The PDK used here is IHP SG13G2 with a modified .lib file: the timing, capacitance and power values were changed, while the .lef, .gds and wire RC files are unchanged. All results below are for the modified .lib, and differ from what the original PDK gives.

<file path="src/rtl/id_ex_stage.sv">
// id_ex_stage: ID/EX pipeline register with EX-side operand forwarding and
// load-use hazard detection.
// Optional feature macro: ID_EX_FWD_EN
//   defined   -> EX/MEM and MEM/WB results are forwarded into the EX operands;
//                only load-use stalls.
//   undefined -> operands come straight from the register file; any RAW
//                against EX or EX/MEM stalls until the value reaches the RF.
module id_ex_stage (
    input  logic        clk,
    input  logic        rst,
    input  logic        stall,
    input  logic        flush,
    input  logic        id_valid,
    input  logic [4:0]  id_rs1,
    input  logic [4:0]  id_rs2,
    input  logic [4:0]  id_rd,
    input  logic [31:0] id_rs1_data,
    input  logic [31:0] id_rs2_data,
    input  logic [31:0] id_imm,
    input  logic [3:0]  id_alu_control,
    input  logic [3:0]  id_ctrl,
    input  logic        exmem_reg_write,
    input  logic [4:0]  exmem_rd,
    input  logic [31:0] exmem_result,
    input  logic        memwb_reg_write,
    input  logic [4:0]  memwb_rd,
    input  logic [31:0] memwb_result,
    output logic        ex_valid,
    output logic [31:0] ex_in1,
    output logic [31:0] ex_in2,
    output logic [3:0]  ex_alu_control,
    output logic [31:0] ex_store_data,
    output logic [4:0]  ex_rd,
    output logic [2:0]  ex_ctrl,
    output logic        hazard_stall
);

    // ctrl bit positions: {alu_src, reg_write, mem_read, mem_write}
    localparam int ALU_SRC   = 3;
    localparam int REG_WRITE = 2;
    localparam int MEM_READ  = 1;

    typedef struct packed {
        logic        valid;
        logic [4:0]  rs1;
        logic [4:0]  rs2;
        logic [4:0]  rd;
        logic [31:0] rs1_data;
        logic [31:0] rs2_data;
        logic [31:0] imm;
        logic [3:0]  alu_control;
        logic [3:0]  ctrl;
    } idex_t;

    idex_t r;

    logic [31:0] fwd_rs1;
    logic [31:0] fwd_rs2;
    logic        id_hits_ex;
    logic        load_use;

    // ID source matches the destination of the valid instruction now in EX
    assign id_hits_ex = id_valid && r.valid && (r.rd != 5'd0) &&
                        ((r.rd == id_rs1) || (r.rd == id_rs2));
    assign load_use   = id_hits_ex && r.ctrl[MEM_READ];

`ifdef ID_EX_FWD_EN
    // EX/MEM is younger than MEM/WB, so it wins on a double match
    assign fwd_rs1 = (exmem_reg_write && exmem_rd != 5'd0 && exmem_rd == r.rs1) ? exmem_result :
                     (memwb_reg_write && memwb_rd != 5'd0 && memwb_rd == r.rs1) ? memwb_result :
                     r.rs1_data;
    assign fwd_rs2 = (exmem_reg_write && exmem_rd != 5'd0 && exmem_rd == r.rs2) ? exmem_result :
                     (memwb_reg_write && memwb_rd != 5'd0 && memwb_rd == r.rs2) ? memwb_result :
                     r.rs2_data;
    assign hazard_stall = load_use;
`else
    logic id_hits_exmem;
    logic unused_fwd;

    // No bypass network: hold ID until the producer has left EX/MEM; the
    // write-before-read register file covers the MEM/WB distance.
    assign id_hits_exmem = id_valid && exmem_reg_write && (exmem_rd != 5'd0) &&
                           ((exmem_rd == id_rs1) || (exmem_rd == id_rs2));
    assign fwd_rs1       = r.rs1_data;
    assign fwd_rs2       = r.rs2_data;
    assign hazard_stall  = load_use || (id_hits_ex && r.ctrl[REG_WRITE]) || id_hits_exmem;
    assign unused_fwd    = ^{exmem_result, memwb_reg_write, memwb_rd, memwb_result, r.rs1, r.rs2};
`endif

    // Stage register: rst > flush > stall hold > hazard bubble > load
    always_ff @(posedge clk) begin
        if (rst) begin
            r <= '0;
        end else if (flush) begin
            r <= '0;
        end else if (stall) begin
            r <= r;
        end else if (hazard_stall || !id_valid) begin
            r <= '0;
        end else begin
            r.valid       <= 1'b1;
            r.rs1         <= id_rs1;
            r.rs2         <= id_rs2;
            r.rd          <= id_rd;
            r.rs1_data    <= id_rs1_data;
            r.rs2_data    <= id_rs2_data;
            r.imm         <= id_imm;
            r.alu_control <= id_alu_control;
            r.ctrl        <= id_ctrl;
        end
    end

    assign ex_valid       = r.valid;
    assign ex_in1         = fwd_rs1;
    assign ex_in2         = r.ctrl[ALU_SRC] ? r.imm : fwd_rs2;
    assign ex_store_data  = fwd_rs2;
    assign ex_alu_control = r.alu_control;
    assign ex_rd          = r.rd;
    assign ex_ctrl        = r.ctrl[2:0] & {3{r.valid}};

endmodule

</file>
<file path="config.mk">
export PLATFORM = ihp-sg13g2
export DESIGN_NAME = id_ex_stage
export DESIGN_NICKNAME = d
export VERILOG_FILES = /design/src/rtl/id_ex_stage.sv
export SDC_FILE = /design/constraint.sdc
export NUM_CORES = 1
export LEC_CHECK = 0
export BUFFER_PORTS_ARGS = -buffer_cell sg13g2_buf_2
export CORE_UTILIZATION = 48
export DETAILED_ROUTE_END_ITERATION = 8
export LIB_FILES = /design/modified/sg13g2_stdcell_typ_1p20V_25C.lib
export PLACE_DENSITY_LB_ADDON = 0.15
export SYNTH_ARGS = -nofsm -noshare
export SYNTH_HDL_FRONTEND = slang
export SYNTH_SLANG_ARGS = --single-unit
</file>
<file path="constraint.sdc">
create_clock -name clk -period 1.2 [get_ports clk]
set_input_delay 0.24 -clock clk [delete_from_list [all_inputs] [get_ports clk]]
set_output_delay 0.24 -clock clk [all_outputs]
set_load 0.05 [all_outputs]
</file>
<file path="ihp-sg13g2_excerpts/config.mk">
# Some lines of ihp-sg13g2/config.mk
# A value set with ?= is a default, which the design's own settings replace.
export DONT_USE_CELLS += \
sg13g2_lgcp_1 \
sg13g2_sighold \
sg13g2_slgcp_1 \
sg13g2_dfrbp_2
export IO_PLACER_V ?= Metal2
export IO_PLACER_H ?= Metal3
export MIN_ROUTING_LAYER    ?= Metal2
export MAX_ROUTING_LAYER    ?= Metal5
</file>
<file path="ihp-sg13g2_excerpts/tech.lef">
# Some lines of ihp-sg13g2/lef/sg13g2_tech.lef
LAYER Metal1
  TYPE ROUTING ;
  DIRECTION HORIZONTAL ;
  PITCH 0.42 ;
  WIDTH 0.16 ;
END Metal1
LAYER Metal2
  TYPE ROUTING ;
  DIRECTION VERTICAL ;
  PITCH 0.48 ;
  WIDTH 0.20 ;
END Metal2
LAYER Metal3
  TYPE ROUTING ;
  DIRECTION HORIZONTAL ;
  PITCH 0.42 ;
  WIDTH 0.20 ;
END Metal3
LAYER Metal4
  TYPE ROUTING ;
  DIRECTION VERTICAL ;
  PITCH 0.48 ;
  WIDTH 0.20 ;
END Metal4
LAYER Metal5
  TYPE ROUTING ;
  DIRECTION HORIZONTAL ;
  PITCH 0.42 ;
  WIDTH 0.20 ;
END Metal5
# Some lines of ihp-sg13g2/lef/sg13g2_stdcell.lef
SITE CoreSite
  CLASS CORE ;
  SIZE 0.48 BY 3.78 ;
END CoreSite
</file>
<file path="ihp-sg13g2_excerpts/setRC.tcl">
# Some lines of ihp-sg13g2/setRC.tcl
# kohm/um and pF/um, for estimates until the routed wires are extracted.
set_layer_rc -layer Metal2 -resistance 2.53519E-03 -capacitance 1.69121E-04
set_layer_rc -layer Metal3 -resistance 1.54329E-03 -capacitance 1.82832E-04
set_layer_rc -layer Metal4 -resistance 6.31424E-04 -capacitance 1.66454E-04
set_layer_rc -layer Metal5 -resistance 6.84051E-04 -capacitance 8.57431E-05
set_wire_rc -signal -resistance 2.07259E-03 -capacitance 1.73072E-04
set_wire_rc -clock -resistance 2.48603E-03 -capacitance 1.44812E-04
</file>
<file path="ihp-sg13g2_excerpts/modified/cells.lib">
/* modified .lib: these are not the original PDK's values */
/* Excerpt of the modified library that the flow read. Cells: for some kinds of gate, the type with
   the most total area after synthesis of run 1. Some cells of the worst setup path after synthesis
   of run 1 are included. Some of that path's arcs have their delay table, with only the index
   points near the path's slews and loads. Of an arc's conditions, only those that set its delay on
   the path are kept. The other tables are samples, cut to their first index points. Everything else
   is left out. */
/* /design/modified/sg13g2_stdcell_typ_1p20V_25C.lib (modified) */
library (sg13g2_stdcell_typ_1p20V_25C) {
  delay_model : table_lookup;
  capacitive_load_unit (1,pf);
  leakage_power_unit : "1pW";
  time_unit : "1ns";
  voltage_unit : "1V";
  nom_voltage : 1.2;
  power_lut_template (POWER_7x7ds1) {
    variable_1 : input_transition_time;
    variable_2 : total_output_net_capacitance;
  }
  lu_table_template (TIMING_DELAY_7x7ds1) {
    variable_1 : input_net_transition;
    variable_2 : total_output_net_capacitance;
  }
  power_lut_template (passive_POWER_7x1ds1) {
    variable_1 : input_transition_time;
  }
  cell (sg13g2_a21oi_1) {
    area : 9.072;
    cell_leakage_power : 82.4234;
    pin (Y) {
      direction : "output";
      function : "!((A1*A2)+B1)";
      timing () {
        related_pin : "A1";
        timing_sense : negative_unate;
        timing_type : combinational;
        cell_rise (TIMING_DELAY_7x7ds1) {
          index_1 ("0.0186, 0.0966");
          index_2 ("0.001, 0.0234");
          values ( \
            "0.0516012, 0.196573", \
            "0.0799126, 0.232278" \
          );
        }
      }
    }
    pin (A1) {
      direction : "input";
      capacitance : 0.00334545;
    }
    pin (A2) {
      direction : "input";
      capacitance : 0.00338493;
    }
    pin (B1) {
      direction : "input";
      capacitance : 0.0031949;
    }
  }
  cell (sg13g2_and2_1) {
    area : 9.072;
    cell_leakage_power : 105.96;
    pin (X) {
      direction : "output";
      function : "(A*B)";
      timing () {
        related_pin : "A";
        timing_sense : positive_unate;
        timing_type : combinational;
        cell_rise (TIMING_DELAY_7x7ds1) {
          index_1 ("0.0186, 0.0966");
          index_2 ("0.001, 0.0234, 0.039");
          values ( \
            "0.0450823, 0.0918558, 0.121574", \
            "0.0669713, 0.114407, 0.144073" \
          );
        }
      }
    }
    pin (A) {
      direction : "input";
      capacitance : 0.00249171;
    }
    pin (B) {
      direction : "input";
      capacitance : 0.0024854;
    }
  }
  cell (sg13g2_buf_1) {
    area : 7.2576;
    cell_leakage_power : 55.1585;
    pin (X) {
      direction : "output";
      function : "A";
      timing () {
        related_pin : "A";
        timing_sense : positive_unate;
        timing_type : combinational;
        cell_rise (TIMING_DELAY_7x7ds1) {
          index_1 ("0.0186, 0.0966, 0.174");
          index_2 ("0.001, 0.0234, 0.039, 0.0648");
          values ( \
            "0.0452278, 0.104937, 0.144591, 0.210045", \
            "0.0755066, 0.135797, 0.175516, 0.240868", \
            "0.0944471, 0.155409, 0.195052, 0.260514" \
          );
        }
      }
    }
    pin (A) {
      direction : "input";
      capacitance : 0.00217285;
    }
  }
  cell (sg13g2_dfrbpq_1) {
    area : 48.9888;
    cell_leakage_power : 352.256;
    pin (Q) {
      direction : "output";
      function : "IQ";
      timing () {
        related_pin : "CLK";
        timing_sense : non_unate;
        timing_type : rising_edge;
        cell_rise (TIMING_DELAY_7x7ds1) {
          index_1 ("0.0186, 0.0966");
          index_2 ("0.001, 0.0234, 0.039");
          values ( \
            "0.118797, 0.168383, 0.201303", \
            "0.147351, 0.197374, 0.230382" \
          );
        }
      }
    }
    pin (CLK) {
      direction : "input";
      capacitance : 0.00254811;
      internal_power () {
        rise_power (passive_POWER_7x1ds1) {
          index_1 ("0.0186, 0.0966, 0.174");
          values ( \
            "0.00684902, 0.00660951, 0.00662588" \
          );
        }
      }
    }
    pin (D) {
      direction : "input";
      capacitance : 0.00130605;
    }
    pin (RESET_B) {
      direction : "input";
      capacitance : 0.00467973;
    }
    ff (IQ,IQN) {
      clear : "RESET_B'";
      clocked_on : "CLK";
      next_state : "D";
    }
  }
  cell (sg13g2_inv_1) {
    area : 5.4432;
    cell_leakage_power : 30.2415;
    pin (Y) {
      direction : "output";
      function : "!(A)";
      timing () {
        related_pin : "A";
        timing_sense : negative_unate;
        timing_type : combinational;
        cell_rise (TIMING_DELAY_7x7ds1) {
          index_1 ("0.0186, 0.0966");
          index_2 ("0.001, 0.0234, 0.039");
          values ( \
            "0.0131614, 0.054334, 0.0820077", \
            "0.0254934, 0.0815226, 0.110299" \
          );
        }
      }
    }
    pin (A) {
      direction : "input";
      capacitance : 0.00212191;
    }
  }
  cell (sg13g2_mux2_1) {
    area : 18.144;
    cell_leakage_power : 137.95;
    pin (X) {
      direction : "output";
      function : "(!S*A0)+(S*A1)";
      timing () {
        related_pin : "S";
        timing_sense : negative_unate;
        timing_type : combinational;
        when : "(A0 * !A1)";
        cell_fall (TIMING_DELAY_7x7ds1) {
          index_1 ("0.0966, 0.174");
          index_2 ("0.039, 0.0648");
          values ( \
            "0.282473, 0.342467", \
            "0.304418, 0.36437" \
          );
        }
      }
    }
    pin (A0) {
      direction : "input";
      capacitance : 0.00214102;
    }
    pin (A1) {
      direction : "input";
      capacitance : 0.00222115;
    }
    pin (S) {
      direction : "input";
      capacitance : 0.00388874;
    }
  }
  cell (sg13g2_nand2_1) {
    area : 7.2576;
    cell_leakage_power : 39.8103;
    pin (Y) {
      direction : "output";
      function : "!(A*B)";
      timing () {
        related_pin : "A";
        timing_sense : negative_unate;
        timing_type : combinational;
        cell_rise (TIMING_DELAY_7x7ds1) {
          index_1 ("0.0186, 0.0966");
          index_2 ("0.001, 0.0234, 0.039");
          values ( \
            "0.0152211, 0.0581964, 0.0871643", \
            "0.0292828, 0.0867737, 0.116775" \
          );
        }
      }
      internal_power () {
        related_pin : "B";
        rise_power (POWER_7x7ds1) {
          index_1 ("0.0186, 0.0966");
          index_2 ("0.001, 0.0234, 0.039");
          values ( \
            "0.00111253, 0.00119667, 0.0011826", \
            "0.00102552, 0.00111903, 0.001122" \
          );
        }
      }
    }
    pin (A) {
      direction : "input";
      capacitance : 0.00239532;
    }
    pin (B) {
      direction : "input";
      capacitance : 0.00247184;
    }
  }
  cell (sg13g2_nor3_1) {
    area : 9.072;
    cell_leakage_power : 100.789;
    pin (Y) {
      direction : "output";
      function : "!(A+B+C)";
      timing () {
        related_pin : "A";
        timing_sense : negative_unate;
        timing_type : combinational;
        cell_rise (TIMING_DELAY_7x7ds1) {
          index_1 ("0.0186, 0.0966");
          index_2 ("0.001, 0.0234");
          values ( \
            "0.055272, 0.198433", \
            "0.0736848, 0.218148" \
          );
        }
      }
    }
    pin (A) {
      direction : "input";
      capacitance : 0.00258944;
    }
    pin (B) {
      direction : "input";
      capacitance : 0.00259914;
    }
    pin (C) {
      direction : "input";
      capacitance : 0.00249293;
    }
  }
  cell (sg13g2_o21ai_1) {
    area : 9.072;
    cell_leakage_power : 96.2464;
    pin (Y) {
      direction : "output";
      function : "!((A1+A2)*B1)";
      timing () {
        related_pin : "A1";
        timing_sense : negative_unate;
        timing_type : combinational;
        cell_rise (TIMING_DELAY_7x7ds1) {
          index_1 ("0.0186, 0.0966, 0.174");
          index_2 ("0.001, 0.0234");
          values ( \
            "0.0748625, 0.250462", \
            "0.10679, 0.286756", \
            "0.12755, 0.317817" \
          );
        }
      }
      internal_power () {
        related_pin : "B1";
        rise_power (POWER_7x7ds1) {
          index_1 ("0.0186, 0.0966");
          index_2 ("0.001, 0.0234, 0.039");
          values ( \
            "0.00158805, 0.00206962, 0.00206247", \
            "0.00144423, 0.0018483, 0.00188484" \
          );
        }
      }
    }
    pin (A1) {
      direction : "input";
      capacitance : 0.00300068;
    }
    pin (A2) {
      direction : "input";
      capacitance : 0.00297313;
    }
    pin (B1) {
      direction : "input";
      capacitance : 0.00285657;
    }
  }
  cell (sg13g2_tiehi) {
    area : 7.2576;
    cell_leakage_power : 34.8397;
    pin (L_HI) {
      direction : "output";
      function : "1";
    }
  }
  cell (sg13g2_xnor2_1) {
    area : 14.5152;
    cell_leakage_power : 107.122;
    pin (Y) {
      direction : "output";
      function : "!(A^B)";
      timing () {
        related_pin : "A";
        timing_sense : non_unate;
        timing_type : combinational;
        cell_rise (TIMING_DELAY_7x7ds1) {
          index_1 ("0.0186, 0.0966");
          index_2 ("0.001, 0.0234");
          values ( \
            "0.0386212, 0.132355", \
            "0.0581758, 0.155194" \
          );
        }
      }
    }
    pin (A) {
      direction : "input";
      capacitance : 0.0047223;
    }
    pin (B) {
      direction : "input";
      capacitance : 0.00427418;
    }
  }
}
</file>
The following results are with the modified .lib, not the original.
# The excerpt's cells in the synthesized netlist of run 1
synth_cells_by_type:
  columns: ["cell_type", "n", "total_area_um2"]
  rows:
  - ["dfrbpq_1", 110, 5388.8]
  - ["o21ai_1", 112, 1016.1]
  - ["nand2_1", 113, 820.1]
  - ["buf_1", 89, 645.9]
  - ["inv_1", 113, 615.1]
  - ["mux2_1", 32, 580.6]
  - ["xnor2_1", 12, 174.2]
  - ["nor3_1", 5, 45.4]
  - ["and2_1", 4, 36.3]
  - ["a21oi_1", 2, 18.1]
  - ["tiehi", 1, 7.3]
  - ["types not in the excerpt (6)", 29, 743.9]
  - ["total", 622, 10091.7]

# Cell delays on the worst setup path before layout of run 1
# OpenSTA, ideal clock, no wires.
synth_path_start:
  kind: "register to output"
  launch_clock_arrival_ns: 0.0000
synth_path_arcs:
  columns: ["cell_type", "arc", "edge_in_out", "input_transition_ns", "fanout", "load_pF", "cell_delay_ns", "t_out_ns"]
  rows:
  - ["dfrbpq_1", "CLK -> Q", "rise -> rise", 0.0000, 1, 0.0022, 0.1146, 0.1146]
  - ["buf_1", "A -> X", "rise -> rise", 0.0165, 6, 0.0184, 0.0907, 0.2054]
  - ["buf_1", "A -> X", "rise -> rise", 0.0762, 10, 0.0392, 0.1680, 0.3734]
  - ["mux2_1", "S -> X", "rise -> fall", 0.1526, 1, 0.0500, 0.3239, 0.6973]
synth_capture:
  arrival_time_ns: 0.6973
  t_required_ns: 0.9600
  path_slack_ns: 0.2627

The following results are with the modified .lib, not the original.
==> results of run 1 <==
==> state kept, by name (all words and copies together), names as in the netlist <==
signal	flops
r	36
ex_in1	32
ex_alu_control	4
ex_valid	1
ex_rd	5
ex_store_data	32
==> metrics by stage <==
stage	area [um2]	power [mW]	std cells	worst slack, ps	hold WS (ps)
finish	13200	6.30	939	61.0	125
floorplan	10900	3.50	731	263	200
global route	13200	6.55	939	-30.0	95.6
detailed placement	12400	3.69	919	-120	211
CTS	13200	6.35	939	11.7	109
global placement	12400	3.68	918	-16.4	207
==> cell usage in the layout (no fill, tap or decap), types with 5 or more instances in the layout <==
cell type | synthesis | routed
tiehi | 1 | 110
dfrbpq_1 | 110 | 105
buf_2 | 0 | 247
buf_16 | 11 | 16
dfrbpq_2 | 0 | 5
mux2_1 | 32 | 32
buf_4 | 2 | 9
xnor2_1 | 12 | 12
buf_8 | 0 | 6
nand3_1 | 5 | 5
buf_1 | 89 | 32
inv_1 | 113 | 113
o21ai_1 | 112 | 112
xor2_1 | 8 | 8
nand2_1 | 113 | 113
==> report_power, final <==
part           total [mW]  internal (mW)  switching (mW)
Sequential           3.17           3.14          0.0281
Clock                2.63           1.66           0.972
Combinational       0.509          0.188           0.321
Total                6.30           4.98            1.32
==> cell families after synthesis <==
kind of cell | Yosys count
AO/OA/AOI/OAI | 114
flip-flops | 110
XOR/XNOR | 20
AND/OR/NAND/NOR | 130
multiplexers | 32
buffers and inverters | 215
other | 1
==> layout make-up <==
class	count	area, um2
Fill cell	1039	7010
Timing Repair Buffer	291	2700
Sequential cell	110	5400
Multi-Input combinational cell	296	2910
Clock buffer	19	767
Tie cell	110	798
Inverter	113	615
==> timing repair <==
action | CTS | global route
setup buffers | 1 | 0
endpoints found under the hold margin | 0 | 0
pin swaps | 0 | 3
endpoints found under the setup margin | 29 | 49
resized for setup | 7 | 8
==> critical path, delay by kind of cell, from the launching register on <==
kind	cells	cell delay, ps
multiplexers	1	180
flip-flops	1	190
buffers and inverters	2	260
==> routing by layer <==
layer,part of all wire (%),up-vias,global-route usage [%]
Metal1,-,2456,-
Metal5,0,-,0
Metal4,0.32,0,0
Metal2,55,1892,21.5
Metal3,45,22,14.3
==> path summary, 6_finish.rpt <==
check,startpoint,end,slack [ps]
worst max-delay path,r[3]$_SDFFE_PP0N_,ex_in2[21],60
worst min-delay path,id_imm[25],r[33]$_SDFFE_PP0N_,120
worst max register to register,ex_rd[4]$_SDFFE_PP0N_,ex_in1[1]$_SDFFE_PP0N_,70
worst min register to register,r[29]$_SDFFE_PP0N_,r[29]$_SDFFE_PP0N_,210
==> results.sh, run 1 <==
export IMPL_dieWidth_um=180
export IMPL_fin_skew_ps=5.68
export IMPL_routed_wl_metal3_um=9680
export IMPL_layout_nets=1139
export IMPL_routedWlPerCell_um=22.9
export IMPL_tapCellCount=0
export IMPL_run_status="complete, but fails checks"
export IMPL_yosys_cell_types_count=17
export IMPL_finalHoldViolCount=0
export IMPL_max_freq_mhz=878
export IMPL_worstPathArrival_ps=900
export IMPL_drive_above_1_share_pct=30.5
export IMPL_ys_top_cells_by_count="113 x inv_1, 113 x nand2_1, 112 x o21ai_1, 110 x dfrbpq_1, 89 x buf_1"
export IMPL_power_leakage_nw=312
export IMPL_synth_xor_area_share_pct=2.88
export IMPL_numPortBuffers=239
export IMPL_ys_seq_elements=110
export IMPL_wl_um=21500
export IMPL_critPathRequiredTime_ps=960
export IMPL_utilization_pct=65.3
export IMPL_diodes=0
export IMPL_ctsRootBufferMaster="buf_8"
export IMPL_start_util_pct=49.9
export IMPL_rsz0062_at_grt="true"
export IMPL_drc=0
export IMPL_slew_viol_final=0
export IMPL_finalCritPeriodShare_pct=94.9
export IMPL_via_count=4370
export IMPL_slowest_delay_ps=190
export IMPL_synth_flop_cell="dfrbpq_1"
export IMPL_ys_seq_area_share_pct=53.4
export IMPL_path_cells="buf_4 -> mux2_1 -> buf_2"
export IMPL_setup_viol=0
export IMPL_synth_comb_area_leader="buffers and inverters"
export IMPL_drv_fanout=1
export IMPL_cts_made_buffers=17
export IMPL_peakVddDrop_uv=5160
export IMPL_areaGrowthSynthToFinish_pct=30.8
export IMPL_dp_hpwl_um=18000
export IMPL_synth_area_top_cells="dfrbpq_1 53%, o21ai_1 10%, nand2_1 8.1%"
export IMPL_synth_cell_area_um2=10100
export IMPL_worstHoldPathType="input pin to flop"
export IMPL_die_area_um2=32400
export IMPL_drt_iter0_markers=179
export IMPL_critPathLaunchType="flop"
export IMPL_cts_tree="built"
export IMPL_worstSetupEndpointType="output pin"
export IMPL_cts_max_level=4
export IMPL_synth_top_area_cell="dfrbpq_1"
export IMPL_yosys_warnings=1
export IMPL_metal4_length_um=69
export IMPL_violations="fanout limit"
export IMPL_slowest_stage="dfrbpq_2"
export IMPL_clkTransAtPathRegs_ps=30
export IMPL_crit_path_max_fanout=8
export IMPL_synthCells=622
export IMPL_synth_top_area_share_pct=53.4
export IMPL_gp_congestion=0.578
export IMPL_ctsHoldBuffers=0
export IMPL_synthSimpleGateAreaFrac_pct=9.92
export IMPL_ios=310
export IMPL_viasPerCell=4.65
export IMPL_antenna_left=0
export IMPL_grt_pass1_wl_um=31700
export IMPL_reg2reg_depth=8
export IMPL_fp_dieH_um=180
export IMPL_clock_sinks=110
export IMPL_relSlewSlack_pct=92.3
export IMPL_gr_usage_all_layers_pct=8.77
export IMPL_tns_ps=0
export IMPL_grt_pass1_vias=4676
export IMPL_crit_type="flop to output pin"
export IMPL_core_rowCount=37
export IMPL_insertion_delay_ps=260
export IMPL_syn_area_per_cell_um2=16.2
export IMPL_clk_path_buf_depth=2
export IMPL_dr_pass1_iters=5
export IMPL_wl_metal2_um=11700
export IMPL_tightest_slew_ps=193
export IMPL_grt_max_degree=17
export IMPL_min_path_cells=3
export IMPL_synth_area_mux_share_pct=5.75
export IMPL_powerDensity_nw_per_um2=478
export IMPL_core_area_um2=20200
export IMPL_fin_crit_ps=1140
export IMPL_drv_cap=0
export IMPL_synth_compound_area_share_pct=10.2
export IMPL_antenna_found_initial=0
export IMPL_grt_ovfl_total=0
Power figures use the tool's default switching activity.
==> run 2: changes to the inputs <==
--- a/config.mk
+++ b/config.mk
@@ -10,6 +10,7 @@
 export DETAILED_ROUTE_END_ITERATION = 8
 export LIB_FILES = /design/modified/sg13g2_stdcell_typ_1p20V_25C.lib
 export PLACE_DENSITY_LB_ADDON = 0.15
+export REMOVE_ABC_BUFFERS = 1
 export SYNTH_ARGS = -nofsm -noshare
 export SYNTH_HDL_FRONTEND = slang
 export SYNTH_SLANG_ARGS = --single-unit
The following results are with the modified .lib, not the original.
==> run 2 against run 1 <==
  * The flow still finishes with violations (fanout limit)
  * Clock power is essentially flat
  * Highest routed layer unchanged
  * Utilization grew 0.28 points
  * Power shrank 0.12%
  * Critical endpoint is now ex_in2[1]
  * Fmax grew 0.59%
  * Clock-buffer cell count is the same
==> results.sh, run 2 (same netlist as run 1, synthesis figures left out) <==
export IMPL_run_status="complete, but fails checks"
export IMPL_violations="fanout limit"
export IMPL_worstSetupEndpointType="output pin"
export IMPL_dieWidth_um=180
export IMPL_cts_max_level=4
export IMPL_insertion_delay_ps=260
export IMPL_drt_iter0_markers=187
export IMPL_setup_viol=0
export IMPL_drc=0
export IMPL_fin_ws_ps=67.7
export IMPL_ctsRootBufferMaster="buf_8"
export IMPL_slew_viol_final=0
export IMPL_relSlewSlack_pct=94.0
export IMPL_layout_common_cells="240 x buf_2, 113 x inv_1, 113 x nand2_1"
export IMPL_top_register="r"
export IMPL_critPathLaunchType="flop"
export IMPL_dp_slack_ps=-19.7
export IMPL_cts_tree="built"
export IMPL_worstHoldPathType="input pin to flop"
export IMPL_dr_pass1_iters=4
export IMPL_grt_ovfl_total=0
export IMPL_utilization_pct=65.6
export IMPL_min_path_cells=3
export IMPL_worstPathArrival_ps=890
export IMPL_post_place_cells=921
export IMPL_ctsHoldBuffers=0
export IMPL_slowest_stage="mux2_1"
export IMPL_die_area_um2=32400
export IMPL_grt_max_degree=17
export IMPL_stdcell_area_um2=13300
export IMPL_fp_dieH_um=180
export IMPL_peakVddDrop_uv=16700
export IMPL_viasPerCell=4.62
export IMPL_finalHoldViolCount=0
export IMPL_antenna_left=0
export IMPL_postPlaceCellArea_um2=12400
export IMPL_grt_pass1_wl_um=32000
export IMPL_slowest_delay_ps=200
export IMPL_routedWlPerCell_um=23.1
export IMPL_gp_congestion=0.575
export IMPL_reg2reg_depth=8
export IMPL_fin_crit_ps=1130
export IMPL_areaGrowthSynthToFinish_pct=31.3
export IMPL_grt_pass1_vias=4565
export IMPL_cp_depth=4
export IMPL_numPortBuffers=239
export IMPL_cts_made_buffers=17
export IMPL_final_common_cell="buf_2"
export IMPL_core_rowCount=37
export IMPL_filler_cell_count=1058
export IMPL_crit_type="flop to output pin"
export IMPL_fin_cells=940
export IMPL_tightest_slew_ps=149
export IMPL_wl_um=21700
export IMPL_via_count=4344
export IMPL_tapCellCount=0
export IMPL_drv_fanout=1
export IMPL_clkTransAtPathRegs_ps=30
export IMPL_finalCritPeriodShare_pct=94.4
export IMPL_critPathBufInv=3
export IMPL_gr_usage_all_layers_pct=8.92
export IMPL_rsz0062_at_grt="false"
export IMPL_start_util_pct=49.9
export IMPL_ios=310
export IMPL_total_power_mw=6.30
export IMPL_diodes=0
export IMPL_core_area_um2=20200
export IMPL_clock_sinks=110
export IMPL_antenna_found_initial=0
export IMPL_powerDensity_nw_per_um2=475
export IMPL_largest_reg_flops=36
export IMPL_max_freq_mhz=883
export IMPL_fin_skew_ps=3.10
export IMPL_path_cells="buf_8 -> buf_1 -> mux2_1 -> buf_4"
export IMPL_drv_cap=0
export IMPL_cp_top_family="buffers and inverters"
export IMPL_layout_nets=1140
export IMPL_dp_hpwl_um=18200
export IMPL_clk_path_buf_depth=2
export IMPL_crit_path_max_fanout=7
export IMPL_power_leakage_nw=306
export IMPL_drive_above_1_share_pct=30.5
export IMPL_critPathRequiredTime_ps=960
run 2: cell count changes in the layout (fill, tap and decap cells not counted), sizes merged:
| cell | before | now |
|---|---|---|
| buf | 310 | 311 |
run 2: final timing paths:
path / from / end / slack, ps
worst min-delay path: id_rs1_data[24] / ex_in1[24]$_SDFFE_PP0N_ / 130
worst max-delay path: r[3]$_SDFFE_PP0N_ / ex_in2[1] / 70
worst min register to register: ex_in1[12]$_SDFFE_PP0N_ / ex_in1[12]$_SDFFE_PP0N_ / 220
worst max register to register: ex_rd[0]$_SDFFE_PP0N_ / ex_store_data[17]$_SDFFE_PP0N_ / 130
run 2: area by class of cell:
| type | instances | area, um2 | share of cell area [%] |
|---|---|---|---|
| flip-flops and latches | 110 | 5400 | 40.7 |
| inverters | 113 | 615 | 4.64 |
| multi-input cells | 296 | 2910 | 22.0 |
| repair buffers | 292 | 2760 | 20.8 |
| tie cells | 110 | 798 | 6.02 |
| clock buffers | 19 | 767 | 5.79 |
run 2: layer usage:
metal   vias up  part of all wire (%)  routed length [um]  global-route usage (%)
Metal3       48                    42                9030                    13.2
Metal2     1834                    57               12400                    23.5
Metal1     2462                     -                   -                       -
Metal4        0                   1.3                 287                       0
Metal5        -                     0                   0                       0
run 2: worst reg2reg max path: cells and delay by family (launching register included):
| family | cells | stage delay [ps] |
|---|---|---|
| buffers and inverters | 3 | 300 |
| AO/OA/AOI/OAI | 3 | 280 |
| AND/OR/NAND/NOR | 2 | 220 |
| flip-flops | 1 | 160 |
run 2: per-stage QoR:
stage / hold slack [ps] / TNS [ps]
4_1_cts: 109 / 0
5_1_grt: 104 / 0
3_3_place_gp: 207 / 0
2_1_floorplan: 201 / -137080
6_report: 128 / 0
3_5_place_dp: 211 / -19.7
run 2: what timing repair did:
action | CTS | global route
cloned | 0 | 0
setup buffers | 0 | 0
resized for setup | 11 | 9
pin swaps | 0 | 1
setup endpoints to repair | 16 | 3
run 2: power breakdown:
group          total [mW]  internal [mW]  switching [mW]
Combinational       0.512          0.189           0.323
Sequential           3.17           3.14          0.0272
Clock                2.62           1.66           0.962
Total                6.30           4.98            1.31
